==> config.mk <==
export PLATFORM = ihp-sg13g2
export DESIGN_NAME = data_mem_responder
export DESIGN_NICKNAME = d
export VERILOG_FILES = /design/src/rtl/mem_pkg.sv /design/src/rtl/mem_lane_align.sv /design/src/rtl/data_mem_responder.sv
export SDC_FILE = /design/constraint.sdc
export NUM_CORES = 2
export LEC_CHECK = 0
export BUFFER_PORTS_ARGS = -buffer_cell sg13g2_buf_2
export CAP_MARGIN = 20
export CORE_UTILIZATION = 59
export CTS_CLUSTER_DIAMETER = 100
export DETAILED_ROUTE_END_ITERATION = 10
export PLACE_DENSITY = 0.85
export SYNTH_ARGS = -nofsm -noshare
export SYNTH_HDL_FRONTEND = slang
export SYNTH_SLANG_ARGS = --single-unit
==> constraint.sdc <==
create_clock -name clk -period 59.1 [get_ports clk]
set_input_delay 5.91 -clock clk [delete_from_list [all_inputs] [get_ports clk]]
set_output_delay 5.91 -clock clk [all_outputs]
set_load 0.05 [all_outputs]
==> src/rtl/mem_pkg.sv <==
// Shared types and helpers for the data-memory responder and its lane aligner.
package mem_pkg;

    typedef enum logic [1:0] {
        SZ_B    = 2'd0,
        SZ_H    = 2'd1,
        SZ_W    = 2'd2,
        SZ_RSVD = 2'd3
    } mem_size_e;

    typedef enum logic [1:0] {
        IDLE = 2'd0,
        WAIT = 2'd1,
        RESP = 2'd2
    } resp_state_e;

    localparam int CNT_W = 4;

    // Misaligned, reserved-size or out-of-range requests are rejected.
    function automatic logic req_error(input logic [31:0] addr,
                                       input logic [1:0]  size,
                                       input logic [29:0] limit);
        logic e;
        case (size)
            2'd0:    e = 1'b0;
            2'd1:    e = addr[0];
            2'd2:    e = (addr[1:0] != 2'b00);
            default: e = 1'b1;
        endcase
        return e | (addr[31:2] >= limit);
    endfunction

endpackage

==> src/rtl/mem_lane_align.sv <==
// Little-endian lane steering: store byte enables / replicated lanes, and
// load extraction with sign or zero extension. Purely combinational.
module mem_lane_align
    import mem_pkg::*;
(
    input  logic [1:0]  addr_lo,
    input  mem_size_e   size,
    input  logic        is_unsigned,
    input  logic [31:0] wdata,
    input  logic [31:0] rword,
    output logic [31:0] lane_wdata,
    output logic [3:0]  byte_en,
    output logic [31:0] rdata
);

    logic [31:0] shifted_s;

    // Lane generation for stores and extraction/extension for loads.
    always_comb begin
        lane_wdata = 32'd0;
        byte_en    = 4'b0000;
        rdata      = 32'd0;
        shifted_s  = rword >> {addr_lo, 3'b000};
        case (size)
            SZ_B: begin
                byte_en    = 4'b0001 << addr_lo;
                lane_wdata = {4{wdata[7:0]}};
                if (is_unsigned) begin
                    rdata = {24'd0, shifted_s[7:0]};
                end else begin
                    rdata = {{24{shifted_s[7]}}, shifted_s[7:0]};
                end
            end
            SZ_H: begin
                byte_en    = addr_lo[1] ? 4'b1100 : 4'b0011;
                lane_wdata = {2{wdata[15:0]}};
                if (is_unsigned) begin
                    rdata = {16'd0, shifted_s[15:0]};
                end else begin
                    rdata = {{16{shifted_s[15]}}, shifted_s[15:0]};
                end
            end
            SZ_W: begin
                byte_en    = 4'b1111;
                lane_wdata = wdata;
                rdata      = rword;
            end
            default: begin
                byte_en    = 4'b0000;
                lane_wdata = 32'd0;
                rdata      = 32'd0;
            end
        endcase
    end

endmodule

==> src/rtl/data_mem_responder.sv <==
// Data-memory responder: valid/ready request port, fixed-latency response,
// byte-enabled word array with little-endian lane steering.
module data_mem_responder
    import mem_pkg::*;
#(
    parameter int ENTRY_COUNT = 32,
    parameter int LATENCY     = 2
) (
    input  logic        clk,
    input  logic        rst,
    input  logic        req_valid,
    output logic        req_ready,
    input  logic        req_we,
    input  logic [31:0] req_addr,
    input  logic [31:0] req_wdata,
    input  logic [1:0]  req_size,
    input  logic        req_unsigned,
    output logic        resp_valid,
    output logic [31:0] resp_rdata,
    output logic        resp_err
);

    localparam int             IDX_W     = $clog2(ENTRY_COUNT);
    localparam logic [29:0]    ENTRY_LIM = 30'(ENTRY_COUNT);
    localparam logic [CNT_W-1:0] WAIT_LOAD =
        (LATENCY > 1) ? CNT_W'(LATENCY - 2) : {CNT_W{1'b0}};

    resp_state_e      state_r, next_state_s;
    logic [CNT_W-1:0] cnt_r, cnt_next_s;
    logic             ready_r, resp_valid_r, resp_err_r;
    logic [31:0]      resp_rdata_r;
    logic             accept_s;

    logic             hold_we_r, hold_uns_r;
    logic [31:0]      hold_addr_r, hold_wdata_r;
    logic [1:0]       hold_size_r;

    logic             sel_we_s, sel_uns_s;
    logic [31:0]      sel_addr_s, sel_wdata_s;
    logic [1:0]       sel_size_s;

    logic             err_s, in_range_s, mem_we_s;
    logic [31:0]      rword_s, lane_wdata_s, rdata_ext_s;
    logic [3:0]       byte_en_s;
    logic [IDX_W-1:0] word_idx_s;
    logic [31:0]      mem_r [ENTRY_COUNT];

    assign accept_s   = req_valid && ready_r;
    assign req_ready  = ready_r;
    assign resp_valid = resp_valid_r;
    assign resp_rdata = resp_rdata_r;
    assign resp_err   = resp_err_r;

    // In WAIT the held request drives the datapath; otherwise the live one
    // (a store or a LATENCY==1 load completes on its acceptance edge).
    always_comb begin
        if (state_r == WAIT) begin
            sel_we_s    = hold_we_r;
            sel_uns_s   = hold_uns_r;
            sel_addr_s  = hold_addr_r;
            sel_wdata_s = hold_wdata_r;
            sel_size_s  = hold_size_r;
        end else begin
            sel_we_s    = req_we;
            sel_uns_s   = req_unsigned;
            sel_addr_s  = req_addr;
            sel_wdata_s = req_wdata;
            sel_size_s  = req_size;
        end
    end

    // Error decode and guarded array read for the selected request.
    always_comb begin
        err_s      = req_error(sel_addr_s, sel_size_s, ENTRY_LIM);
        in_range_s = (sel_addr_s[31:2] < ENTRY_LIM);
        word_idx_s = sel_addr_s[IDX_W+1:2];
        mem_we_s   = accept_s && req_we && !err_s;
        if (in_range_s) begin
            rword_s = mem_r[word_idx_s];
        end else begin
            rword_s = 32'd0;
        end
    end

    mem_lane_align u_align (
        .addr_lo     (sel_addr_s[1:0]),
        .size        (mem_size_e'(sel_size_s)),
        .is_unsigned (sel_uns_s),
        .wdata       (sel_wdata_s),
        .rword       (rword_s),
        .lane_wdata  (lane_wdata_s),
        .byte_en     (byte_en_s),
        .rdata       (rdata_ext_s)
    );

    // Next-state and wait-counter logic.
    always_comb begin
        next_state_s = state_r;
        cnt_next_s   = cnt_r;
        case (state_r)
            IDLE, RESP: begin
                if (accept_s) begin
                    if (LATENCY == 1) begin
                        next_state_s = RESP;
                    end else begin
                        next_state_s = WAIT;
                        cnt_next_s   = WAIT_LOAD;
                    end
                end else begin
                    next_state_s = IDLE;
                end
            end
            WAIT: begin
                if (cnt_r == {CNT_W{1'b0}}) begin
                    next_state_s = RESP;
                end else begin
                    cnt_next_s = cnt_r - {{(CNT_W-1){1'b0}}, 1'b1};
                end
            end
            default: begin
                next_state_s = IDLE;
                cnt_next_s   = {CNT_W{1'b0}};
            end
        endcase
    end

    // State, counter and registered handshake/response outputs.
    always_ff @(posedge clk or posedge rst) begin
        if (rst) begin
            state_r      <= IDLE;
            cnt_r        <= {CNT_W{1'b0}};
            ready_r      <= 1'b1;
            resp_valid_r <= 1'b0;
            resp_err_r   <= 1'b0;
            resp_rdata_r <= 32'd0;
        end else begin
            state_r      <= next_state_s;
            cnt_r        <= cnt_next_s;
            ready_r      <= (next_state_s != WAIT);
            resp_valid_r <= (next_state_s == RESP);
            if (next_state_s == RESP) begin
                resp_err_r   <= err_s;
                resp_rdata_r <= (err_s || sel_we_s) ? 32'd0 : rdata_ext_s;
            end
        end
    end

    // Request capture for multi-cycle latencies.
    always_ff @(posedge clk or posedge rst) begin
        if (rst) begin
            hold_we_r    <= 1'b0;
            hold_uns_r   <= 1'b0;
            hold_addr_r  <= 32'd0;
            hold_wdata_r <= 32'd0;
            hold_size_r  <= 2'd0;
        end else if (accept_s) begin
            hold_we_r    <= req_we;
            hold_uns_r   <= req_unsigned;
            hold_addr_r  <= req_addr;
            hold_wdata_r <= req_wdata;
            hold_size_r  <= req_size;
        end
    end

    // Word array with per-byte write enables; cleared by reset.
    always_ff @(posedge clk or posedge rst) begin
        if (rst) begin
            for (int i = 0; i < ENTRY_COUNT; i++) begin
                mem_r[i] <= 32'd0;
            end
        end else if (mem_we_s) begin
            for (int b = 0; b < 4; b++) begin
                if (byte_en_s[b]) begin
                    mem_r[word_idx_s][8*b +: 8] <= lane_wdata_s[8*b +: 8];
                end
            end
        end
    end

endmodule

==> ihp-sg13g2_excerpts/config.mk <==
# Excerpt of ihp-sg13g2/config.mk
# The design's config.mk overrides what is set with ?=.
export DONT_USE_CELLS += \
sg13g2_lgcp_1 \
sg13g2_sighold \
sg13g2_slgcp_1 \
sg13g2_dfrbp_2
export CORE_MARGIN ?= 17.5
export PLACE_DENSITY ?= 0.65
export MIN_ROUTING_LAYER    ?= Metal2
export MAX_ROUTING_LAYER    ?= Metal5
==> ihp-sg13g2_excerpts/tech.lef <==
# Excerpt of ihp-sg13g2/lef/sg13g2_tech.lef
LAYER Metal1
  TYPE ROUTING ;
  DIRECTION HORIZONTAL ;
  PITCH 0.42 ;
  WIDTH 0.16 ;
END Metal1
LAYER Metal2
  TYPE ROUTING ;
  DIRECTION VERTICAL ;
  PITCH 0.48 ;
  WIDTH 0.20 ;
END Metal2
LAYER Metal3
  TYPE ROUTING ;
  DIRECTION HORIZONTAL ;
  PITCH 0.42 ;
  WIDTH 0.20 ;
END Metal3
LAYER Metal4
  TYPE ROUTING ;
  DIRECTION VERTICAL ;
  PITCH 0.48 ;
  WIDTH 0.20 ;
END Metal4
LAYER Metal5
  TYPE ROUTING ;
  DIRECTION HORIZONTAL ;
  PITCH 0.42 ;
  WIDTH 0.20 ;
END Metal5
# Excerpt of ihp-sg13g2/lef/sg13g2_stdcell.lef
SITE CoreSite
  CLASS CORE ;
  SIZE 0.48 BY 3.78 ;
END CoreSite
==> ihp-sg13g2_excerpts/setRC.tcl <==
# Excerpt of ihp-sg13g2/setRC.tcl
# Resistance in kohm and capacitance in pF, per um of wire. Final timing uses extracted values instead.
set_layer_rc -layer Metal2 -resistance 2.53519E-03 -capacitance 1.69121E-04
set_layer_rc -layer Metal3 -resistance 1.54329E-03 -capacitance 1.82832E-04
set_layer_rc -layer Metal4 -resistance 6.31424E-04 -capacitance 1.66454E-04
set_layer_rc -layer Metal5 -resistance 6.84051E-04 -capacitance 8.57431E-05
set_wire_rc -signal -resistance 2.07259E-03 -capacitance 1.73072E-04
set_wire_rc -clock -resistance 2.48603E-03 -capacitance 1.44812E-04
==> ihp-sg13g2_excerpts/cells.lib <==
/* Parts of the Liberty data used for synthesis and timing (excerpt, values as in the source).
   Cells: for some kinds of gate, the type with the most total area after synthesis. Some cells of
   the worst setup path after synthesis are included. Some of that path's arcs have their delay
   table, with only the index points near the path's slews and loads. Of an arc's conditions, only
   those that set its delay on the path are kept. Other cells, attributes and tables are omitted. */
/* ihp-sg13g2/lib/sg13g2_stdcell_typ_1p20V_25C.lib */
library (sg13g2_stdcell_typ_1p20V_25C) {
  delay_model : table_lookup;
  capacitive_load_unit (1,pf);
  leakage_power_unit : "1pW";
  time_unit : "1ns";
  voltage_unit : "1V";
  input_threshold_pct_fall : 50;
  input_threshold_pct_rise : 50;
  nom_temperature : 25;
  nom_voltage : 1.2;
  output_threshold_pct_fall : 50;
  output_threshold_pct_rise : 50;
  slew_lower_threshold_pct_fall : 20;
  slew_lower_threshold_pct_rise : 20;
  slew_upper_threshold_pct_fall : 80;
  slew_upper_threshold_pct_rise : 80;
  operating_conditions (sg13g2_stdcell_typ_1p20V_25C) {
    process : 1;
    temperature : 25;
    voltage : 1.2;
  }
  lu_table_template (TIMING_DELAY_7x7ds1) {
    variable_1 : input_net_transition;
    variable_2 : total_output_net_capacitance;
  }
  cell (sg13g2_a22oi_1) {
    area : 10.8486;
    cell_leakage_power : 138.865;
    pin (Y) {
      direction : "output";
      function : "!((A1*A2)+(B1*B2))";
      timing () {
        related_pin : "A1";
        timing_sense : negative_unate;
        timing_type : combinational;
        when : "(A2 * B1)";
        cell_rise (TIMING_DELAY_7x7ds1) {
          index_1 ("0.0186, 0.0966, 0.174");
          index_2 ("0.001, 0.0234");
          values ( \
            "0.0540753, 0.18555", \
            "0.082028, 0.218856", \
            "0.0986505, 0.246579" \
          );
        }
      }
    }
    pin (A1) {
      direction : "input";
      capacitance : 0.00310361;
      rise_capacitance : 0.00308057;
      fall_capacitance : 0.00312665;
    }
    pin (A2) {
      direction : "input";
      capacitance : 0.00309569;
      rise_capacitance : 0.00314706;
      fall_capacitance : 0.00304433;
    }
    pin (B1) {
      direction : "input";
      capacitance : 0.00303787;
      rise_capacitance : 0.00317505;
      fall_capacitance : 0.0029007;
    }
    pin (B2) {
      direction : "input";
      capacitance : 0.00301539;
      rise_capacitance : 0.00307879;
      fall_capacitance : 0.002952;
    }
  }
  cell (sg13g2_buf_2) {
    area : 9.072;
    pin (X) {
      direction : "output";
      function : "A";
      timing () {
        related_pin : "A";
        timing_sense : positive_unate;
        timing_type : combinational;
        cell_fall (TIMING_DELAY_7x7ds1) {
          index_1 ("0.0186, 0.0966, 0.174");
          index_2 ("0.001, 0.0468");
          values ( \
            "0.0610477, 0.122568", \
            "0.0973287, 0.160149", \
            "0.121182, 0.185907" \
          );
        }
      }
    }
    pin (A) {
      direction : "input";
      capacitance : 0.00261926;
      rise_capacitance : 0.002663;
      fall_capacitance : 0.00257552;
    }
  }
  cell (sg13g2_dfrbpq_1) {
    area : 48.9888;
    cell_leakage_power : 510.516;
    pin (Q) {
      direction : "output";
      function : "IQ";
    }
    pin (CLK) {
      direction : "input";
      capacitance : 0.00276968;
      rise_capacitance : 0.00296935;
      fall_capacitance : 0.00253673;
    }
    pin (D) {
      direction : "input";
      capacitance : 0.00141962;
      rise_capacitance : 0.00140953;
      fall_capacitance : 0.00142972;
    }
    pin (RESET_B) {
      direction : "input";
      capacitance : 0.00508666;
      rise_capacitance : 0.00509659;
      fall_capacitance : 0.00507838;
    }
    ff (IQ,IQN) {
      clear : "RESET_B'";
      clocked_on : "CLK";
      next_state : "D";
    }
  }
  cell (sg13g2_mux2_2) {
    area : 19.9584;
    pin (X) {
      direction : "output";
      function : "(!S*A0)+(S*A1)";
      timing () {
        related_pin : "A1";
        timing_sense : positive_unate;
        timing_type : combinational;
        cell_fall (TIMING_DELAY_7x7ds1) {
          index_1 ("0.0186, 0.0966, 0.174");
          index_2 ("0.001, 0.0468");
          values ( \
            "0.117097, 0.20561", \
            "0.1503, 0.239162", \
            "0.178017, 0.268907" \
          );
        }
      }
    }
    pin (A0) {
      direction : "input";
      capacitance : 0.00277208;
      rise_capacitance : 0.00281155;
      fall_capacitance : 0.0027326;
    }
    pin (A1) {
      direction : "input";
      capacitance : 0.00287527;
      rise_capacitance : 0.00291488;
      fall_capacitance : 0.00283566;
    }
    pin (S) {
      direction : "input";
      capacitance : 0.00504218;
      rise_capacitance : 0.0050886;
      fall_capacitance : 0.00499575;
    }
  }
  cell (sg13g2_nand2_1) {
    area : 7.2576;
    cell_leakage_power : 81.2456;
    pin (Y) {
      direction : "output";
      function : "!(A*B)";
    }
    pin (A) {
      direction : "input";
      capacitance : 0.00288593;
      rise_capacitance : 0.00292764;
      fall_capacitance : 0.00284422;
    }
    pin (B) {
      direction : "input";
      capacitance : 0.00297812;
      rise_capacitance : 0.00309603;
      fall_capacitance : 0.0028602;
    }
  }
  cell (sg13g2_nor4_1) {
    area : 10.8864;
    pin (Y) {
      direction : "output";
      function : "!(A+B+C+D)";
      timing () {
        related_pin : "A";
        timing_sense : negative_unate;
        timing_type : combinational;
        cell_rise (TIMING_DELAY_7x7ds1) {
          index_1 ("0.0186, 0.0966");
          index_2 ("0.001, 0.0234");
          values ( \
            "0.11587, 0.382602", \
            "0.141161, 0.408673" \
          );
        }
      }
    }
    pin (A) {
      direction : "input";
      capacitance : 0.00298675;
      rise_capacitance : 0.0029524;
      fall_capacitance : 0.00302109;
    }
    pin (B) {
      direction : "input";
      capacitance : 0.003003;
      rise_capacitance : 0.00299387;
      fall_capacitance : 0.00301212;
    }
    pin (C) {
      direction : "input";
      capacitance : 0.00297233;
      rise_capacitance : 0.00298617;
      fall_capacitance : 0.00295848;
    }
    pin (D) {
      direction : "input";
      capacitance : 0.00283259;
      rise_capacitance : 0.00292446;
      fall_capacitance : 0.00274073;
    }
  }
  cell (sg13g2_o21ai_1) {
    area : 9.072;
    cell_leakage_power : 126.64;
    pin (Y) {
      direction : "output";
      function : "!((A1+A2)*B1)";
    }
    pin (A1) {
      direction : "input";
      capacitance : 0.00337155;
      rise_capacitance : 0.00346418;
      fall_capacitance : 0.00327892;
    }
    pin (A2) {
      direction : "input";
      capacitance : 0.0033406;
      rise_capacitance : 0.00352754;
      fall_capacitance : 0.00315366;
    }
    pin (B1) {
      direction : "input";
      capacitance : 0.00320963;
      rise_capacitance : 0.00329962;
      fall_capacitance : 0.00311964;
    }
  }
}
* Cells and area after synthesis, for the excerpt's cell types
** Instances and area
- dfrbpq_1 :: count 1132, total area 55455.3 um^2
- o21ai_1 :: count 1048, total area 9507.5 um^2
- nand2_1 :: count 1074, total area 7794.7 um^2
- a22oi_1 :: count 561, total area 6086.1 um^2
- buf_2 :: count 97, total area 880.0 um^2
- nor4_1 :: count 67, total area 729.4 um^2
- mux2_2 :: count 3, total area 59.9 um^2
- types not in the excerpt (25) :: count 1232, total area 16893.9 um^2
- total :: count 5214, total area 97406.6 um^2

* Worst setup path after synthesis, arc by arc
OpenSTA, ideal clock, no wires.
** Start of the path
- Path type :: input to register
- Input arrival :: 5.9100 ns
** Arc by arc
- buf_2 :: timing arc A -> X, edges fall -> fall, input slew 0.0000 ns, fanout 5, load 0.0133 pF, arc delay 0.0688 ns, output arrival 5.9788 ns
- nor2b_1 :: timing arc B_N -> Y, edges fall -> fall, input slew 0.0330 ns, fanout 1, load 0.0028 pF, arc delay 0.0695 ns, output arrival 6.0483 ns
- mux2_2 :: timing arc A1 -> X, edges fall -> fall, input slew 0.0237 ns, fanout 1, load 0.0168 pF, arc delay 0.1497 ns, output arrival 6.1980 ns
- buf_16 :: timing arc A -> X, edges fall -> fall, input slew 0.0571 ns, fanout 9, load 0.0686 pF, arc delay 0.0936 ns, output arrival 6.2916 ns
- buf_16 :: timing arc A -> X, edges fall -> fall, input slew 0.0299 ns, fanout 10, load 0.0304 pF, arc delay 0.0737 ns, output arrival 6.3653 ns
- a22oi_1 :: timing arc A2 -> Y, edges fall -> rise, input slew 0.0221 ns, fanout 1, load 0.0062 pF, arc delay 0.0930 ns, output arrival 6.4583 ns
- a21oi_2 :: timing arc A2 -> Y, edges rise -> fall, input slew 0.0918 ns, fanout 1, load 0.0030 pF, arc delay 0.0716 ns, output arrival 6.5299 ns
- nor4_1 :: timing arc A -> Y, edges fall -> rise, input slew 0.0414 ns, fanout 1, load 0.0060 pF, arc delay 0.1823 ns, output arrival 6.7122 ns
- nand2_2 :: timing arc B -> Y, edges rise -> fall, input slew 0.1628 ns, fanout 2, load 0.0057 pF, arc delay 0.0819 ns, output arrival 6.7941 ns
- mux4_1 :: timing arc A0 -> X, edges fall -> fall, input slew 0.0461 ns, fanout 3, load 0.0088 pF, arc delay 0.1991 ns, output arrival 6.9932 ns
- a22oi_1 :: timing arc A1 -> Y, edges fall -> rise, input slew 0.0564 ns, fanout 1, load 0.0087 pF, arc delay 0.1138 ns, output arrival 7.1070 ns
- buf_8 :: timing arc A -> X, edges rise -> rise, input slew 0.1144 ns, fanout 7, load 0.0351 pF, arc delay 0.1130 ns, output arrival 7.2199 ns
- buf_16 :: timing arc A -> X, edges rise -> rise, input slew 0.0350 ns, fanout 10, load 0.0568 pF, arc delay 0.0750 ns, output arrival 7.2949 ns
- nand2_2 :: timing arc A -> Y, edges rise -> fall, input slew 0.0287 ns, fanout 1, load 0.0014 pF, arc delay 0.0314 ns, output arrival 7.3263 ns
** At the end point
- Arrival time :: 7.3263 ns
- Data required time :: 58.9803 ns
- Setup slack :: 51.6540 ns

==> impl_metrics.csv <==
group,metric,value,unit
routing,vias_per_cell,7.78,
clock_tree,htreeDepth,5,
timing,timing.final.crit_share,0.145,
global_routing,grt.overflow.total,0,
yosys,syn-instance-count,5214,
timing,min_period,8600,ps
hold_path,hold_path_depth,2,
floorplanning,die_y,441,um
final_layout,final_cell_mix,"1132 x dfrbpq_1, 1074 x nand2_1, 1048 x o21ai_1, 865 x buf_1, 561 x a22oi_1",
clock_tree,tritoncts,"built",
yosys,synth.distinct_cells,32,
final_layout,regArea,55500,sq um
setup_path,crit_top_cell,"buf_1",
routing,drtPass1Iterations,6,
yosys,synth_seq_cells,1132,
final_layout,nets,5808,
final_layout,fill_cells,7232,
global_routing,track_usage,0.137,
run,maxCapViolations,0,
setup_path,cp-end-kind,"register",
power_and_ir_drop,p_total,1920,uW
setup_path,crit_path_start_kind,"primary input",
setup_path,worstPathRequired,59380,ps
clock_tree,path_clk_slew,20,ps
final_layout,drive_above_1_share,0.0638,
timing,clock.fmax,116,MHz
setup_path,cp_cell_sequence,"buf_2, nor2_1, mux2_2, buf_1, buf_1, buf_1, buf_1, buf_1, buf_1, buf_1, a22oi_1, a21oi_1, nor4_2, nand2_2, mux4_1, a22oi_1, buf_1, nand2_2",
place,dp_slack,50270,ps
timing,rsz0062_at_grt,"false",
clock_tree,cts_setup_buffers,0,
yosys,syn_area,97400,sq um
yosys,seq_area_frac_synth,0.569,
timing,tightest_slew,782,ps
global_routing,antenna_found_initial,0,
routing,drtIter0Drc,4093,
clock_tree,root_buffer,"buf_16",
global_routing,grt_pass1_vias,43020,
routing,num_vias,44718,
routing,avgRoutedWirePerCell,37.2,um
final_layout,area_growth,6.64,%
final_layout,antenna_cells,0,
timing,relSlewSlack,0.688,
routing,drc,0,
timing,final.setup_skew,20.6,ps
setup_path,ff2ff_path_depth,16,
global_routing,grt_max_degree,17,
setup_path,crit_arrival,8880,ps
yosys,yosys_warnings,1,
clock_tree,cts.path.max_buffers,4,
clock_tree,post_cts_resized,0,
hold_path,hp-class,"reg -> reg",
floorplanning,placement_rows,107,
setup_path,cp.depth,18,
floorplanning,initial_core_util,0.593,
clock_tree,cts.sinks,1132,
floorplanning,die_area,195000,sq um
floorplanning,tap_cells,0,
run_status,status,"finished with violations",
yosys,synthesis.nets,5285,
floorplanning,die_w,441,um
clock_tree,clk_latency,420,ps
setup_path,critPathBufInv,9,
floorplanning,ios,106,
routing,postRouteAntennaNets,0,
power_and_ir_drop,power.leakage,4.61,uW
place,port_buffers,105,
clock_tree,hold_buffers,0,
setup_path,critical_path.top_delay_family,"buffers and inverters",
floorplanning,core_region_area,164000,sq um
setup_path,worst-setup-path-type,"in -> reg",
timing,finalMaxSlewViolations,0,
timing,fin_ws,50500,ps
timing,setup_viol,0,
timing,setup_tns,0,ps
power_and_ir_drop,ir_worst_vdd,0.624,mV
final_layout,multi_input_comb_area,31800,sq um
yosys,avgSynthCellArea,18.7,sq um
final_layout,final_common_cell,"dfrbpq_1",
place,place_congestion,0.536,
timing,drv_fanout,1,
global_routing,grt_pass1_wl,320000,um
routing,wirelength,214000,um
power_and_ir_drop,p_per_area,18.4,nW/um^2
run_status,violations,"fanout limit",
place,hpwl,156000,um
setup_path,path_max_fanout,8,
setup_path,crit_path_top_delay_cell,"buf_1",
setup_path,cp_slowest_stage_delay,290,ps
clock_tree,numCtsBuffers,191,
timing,final_hold_viol_count,0,
## stage by stage
stage	hold slack (ps)	std cells	area, sq um	utilization
global route	290	5751	104000	0.633
finish	280	5751	104000	0.633
floorplan	263	5214	97400	-
CTS	283	5751	104000	0.633
global placement	271	5544	94600	0.576
detailed placement	276	5544	94600	0.576
## metal layers
layer	GRT usage	part of all wire	up-vias	wire, um
Metal1	-	-	20323	-
Metal2	0.324	0.45	21442	97200
Metal3	0.215	0.44	2845	94000
Metal4	0.0176	0.098	108	20900
Metal5	0.00262	0.0076	-	1620
## power breakdown
group	switching, uW	internal [uW]	total, uW
logic	90.5	25.1	116
clock network	241	506	750
registers	2.90	1050	1050
## synth_stat cells
cell / count / area [sq um]
dfrbpq_1: 1132 / 55500
nand2_1: 1074 / 7790
o21ai_1: 1048 / 9510
a22oi_1: 561 / 6090
a21oi_1: 280 / 2540
buf_4: 206 / 2990
buf_8: 175 / 4130
nand3_1: 141 / 1280
buf_1: 138 / 1000
mux2_1: 131 / 2380
buf_2: 97 / 880
nor4_1: 67 / 729
nand2_2: 28 / 305
buf_16: 24 / 1090
nor2_1: 22 / 160
inv_1: 15 / 81.6
a21oi_2: 12 / 174
nand2b_1: 12 / 109
nor4_2: 8 / 174
a221oi_1: 7 / 102
nor2b_1: 7 / 63.5
nor3_1: 7 / 63.5
and2_1: 5 / 45.4
nor3_2: 4 / 65.3
mux2_2: 3 / 59.9
nand4_1: 3 / 32.7
or3_1: 2 / 25.4
a21o_1: 1 / 12.7
mux4_1: 1 / 38.1
nand2b_2: 1 / 14.5
or2_1: 1 / 9.07
xor2_1: 1 / 14.5
## logic make-up after synthesis
logic type             Yosys count  synth area share
AO/OA/AOI/OAI                 1909             0.189
AND/OR/NAND/NOR               1382             0.112
flip-flops                    1132             0.569
buffers and inverters          655             0.104
multiplexers                   135            0.0254
XOR/XNOR                         1          0.000149
## worst min-delay path, delay by kind of cell, from the launching register on
kind / cells / cell delay, ps
compound gates: 1 / 40
flops: 1 / 170
simple gates: 1 / 30
## area by class of cell
class,instances,area share
flip-flops and latches,1132,0.534
multi-input cells,3427,0.306
clock inverters,1,0.0000524
clock buffers,206,0.0897
inverters,15,0.000786
repair buffers,970,0.0696
## final timing paths
path | from | to | slack, ps
max reg2reg | resp_valid$_DFF_PP0_ | resp_rdata[22]$_DFFE_PP0P_ | 55540
min in group asynchronous | rst | mem_r[686]$_DFFE_PP0P_ | 5900
max | req_addr[2] | resp_rdata[22]$_DFFE_PP0P_ | 50500
min | mem_r[653]$_DFFE_PP0P_ | mem_r[653]$_DFFE_PP0P_ | 280
min reg2reg | mem_r[653]$_DFFE_PP0P_ | mem_r[653]$_DFFE_PP0P_ | 280
max in group asynchronous | rst | mem_r[983]$_DFFE_PP0P_ | 50900
## registers in the layout (all words and copies together) (netlist names)
| register | count |
|---|---|
| resp_err | 1 |
| resp_rdata | 32 |
| hold_wdata_r | 32 |
| cnt_r | 4 |
| mem_r | 1024 |
| hold_we_r | 1 |
| hold_addr_r | 32 |
| hold_size_r | 2 |
| req_ready | 1 |
| resp_valid | 1 |
| hold_uns_r | 1 |
| state_r | 1 |
Note: power is estimated with default switching activity, not from simulation.
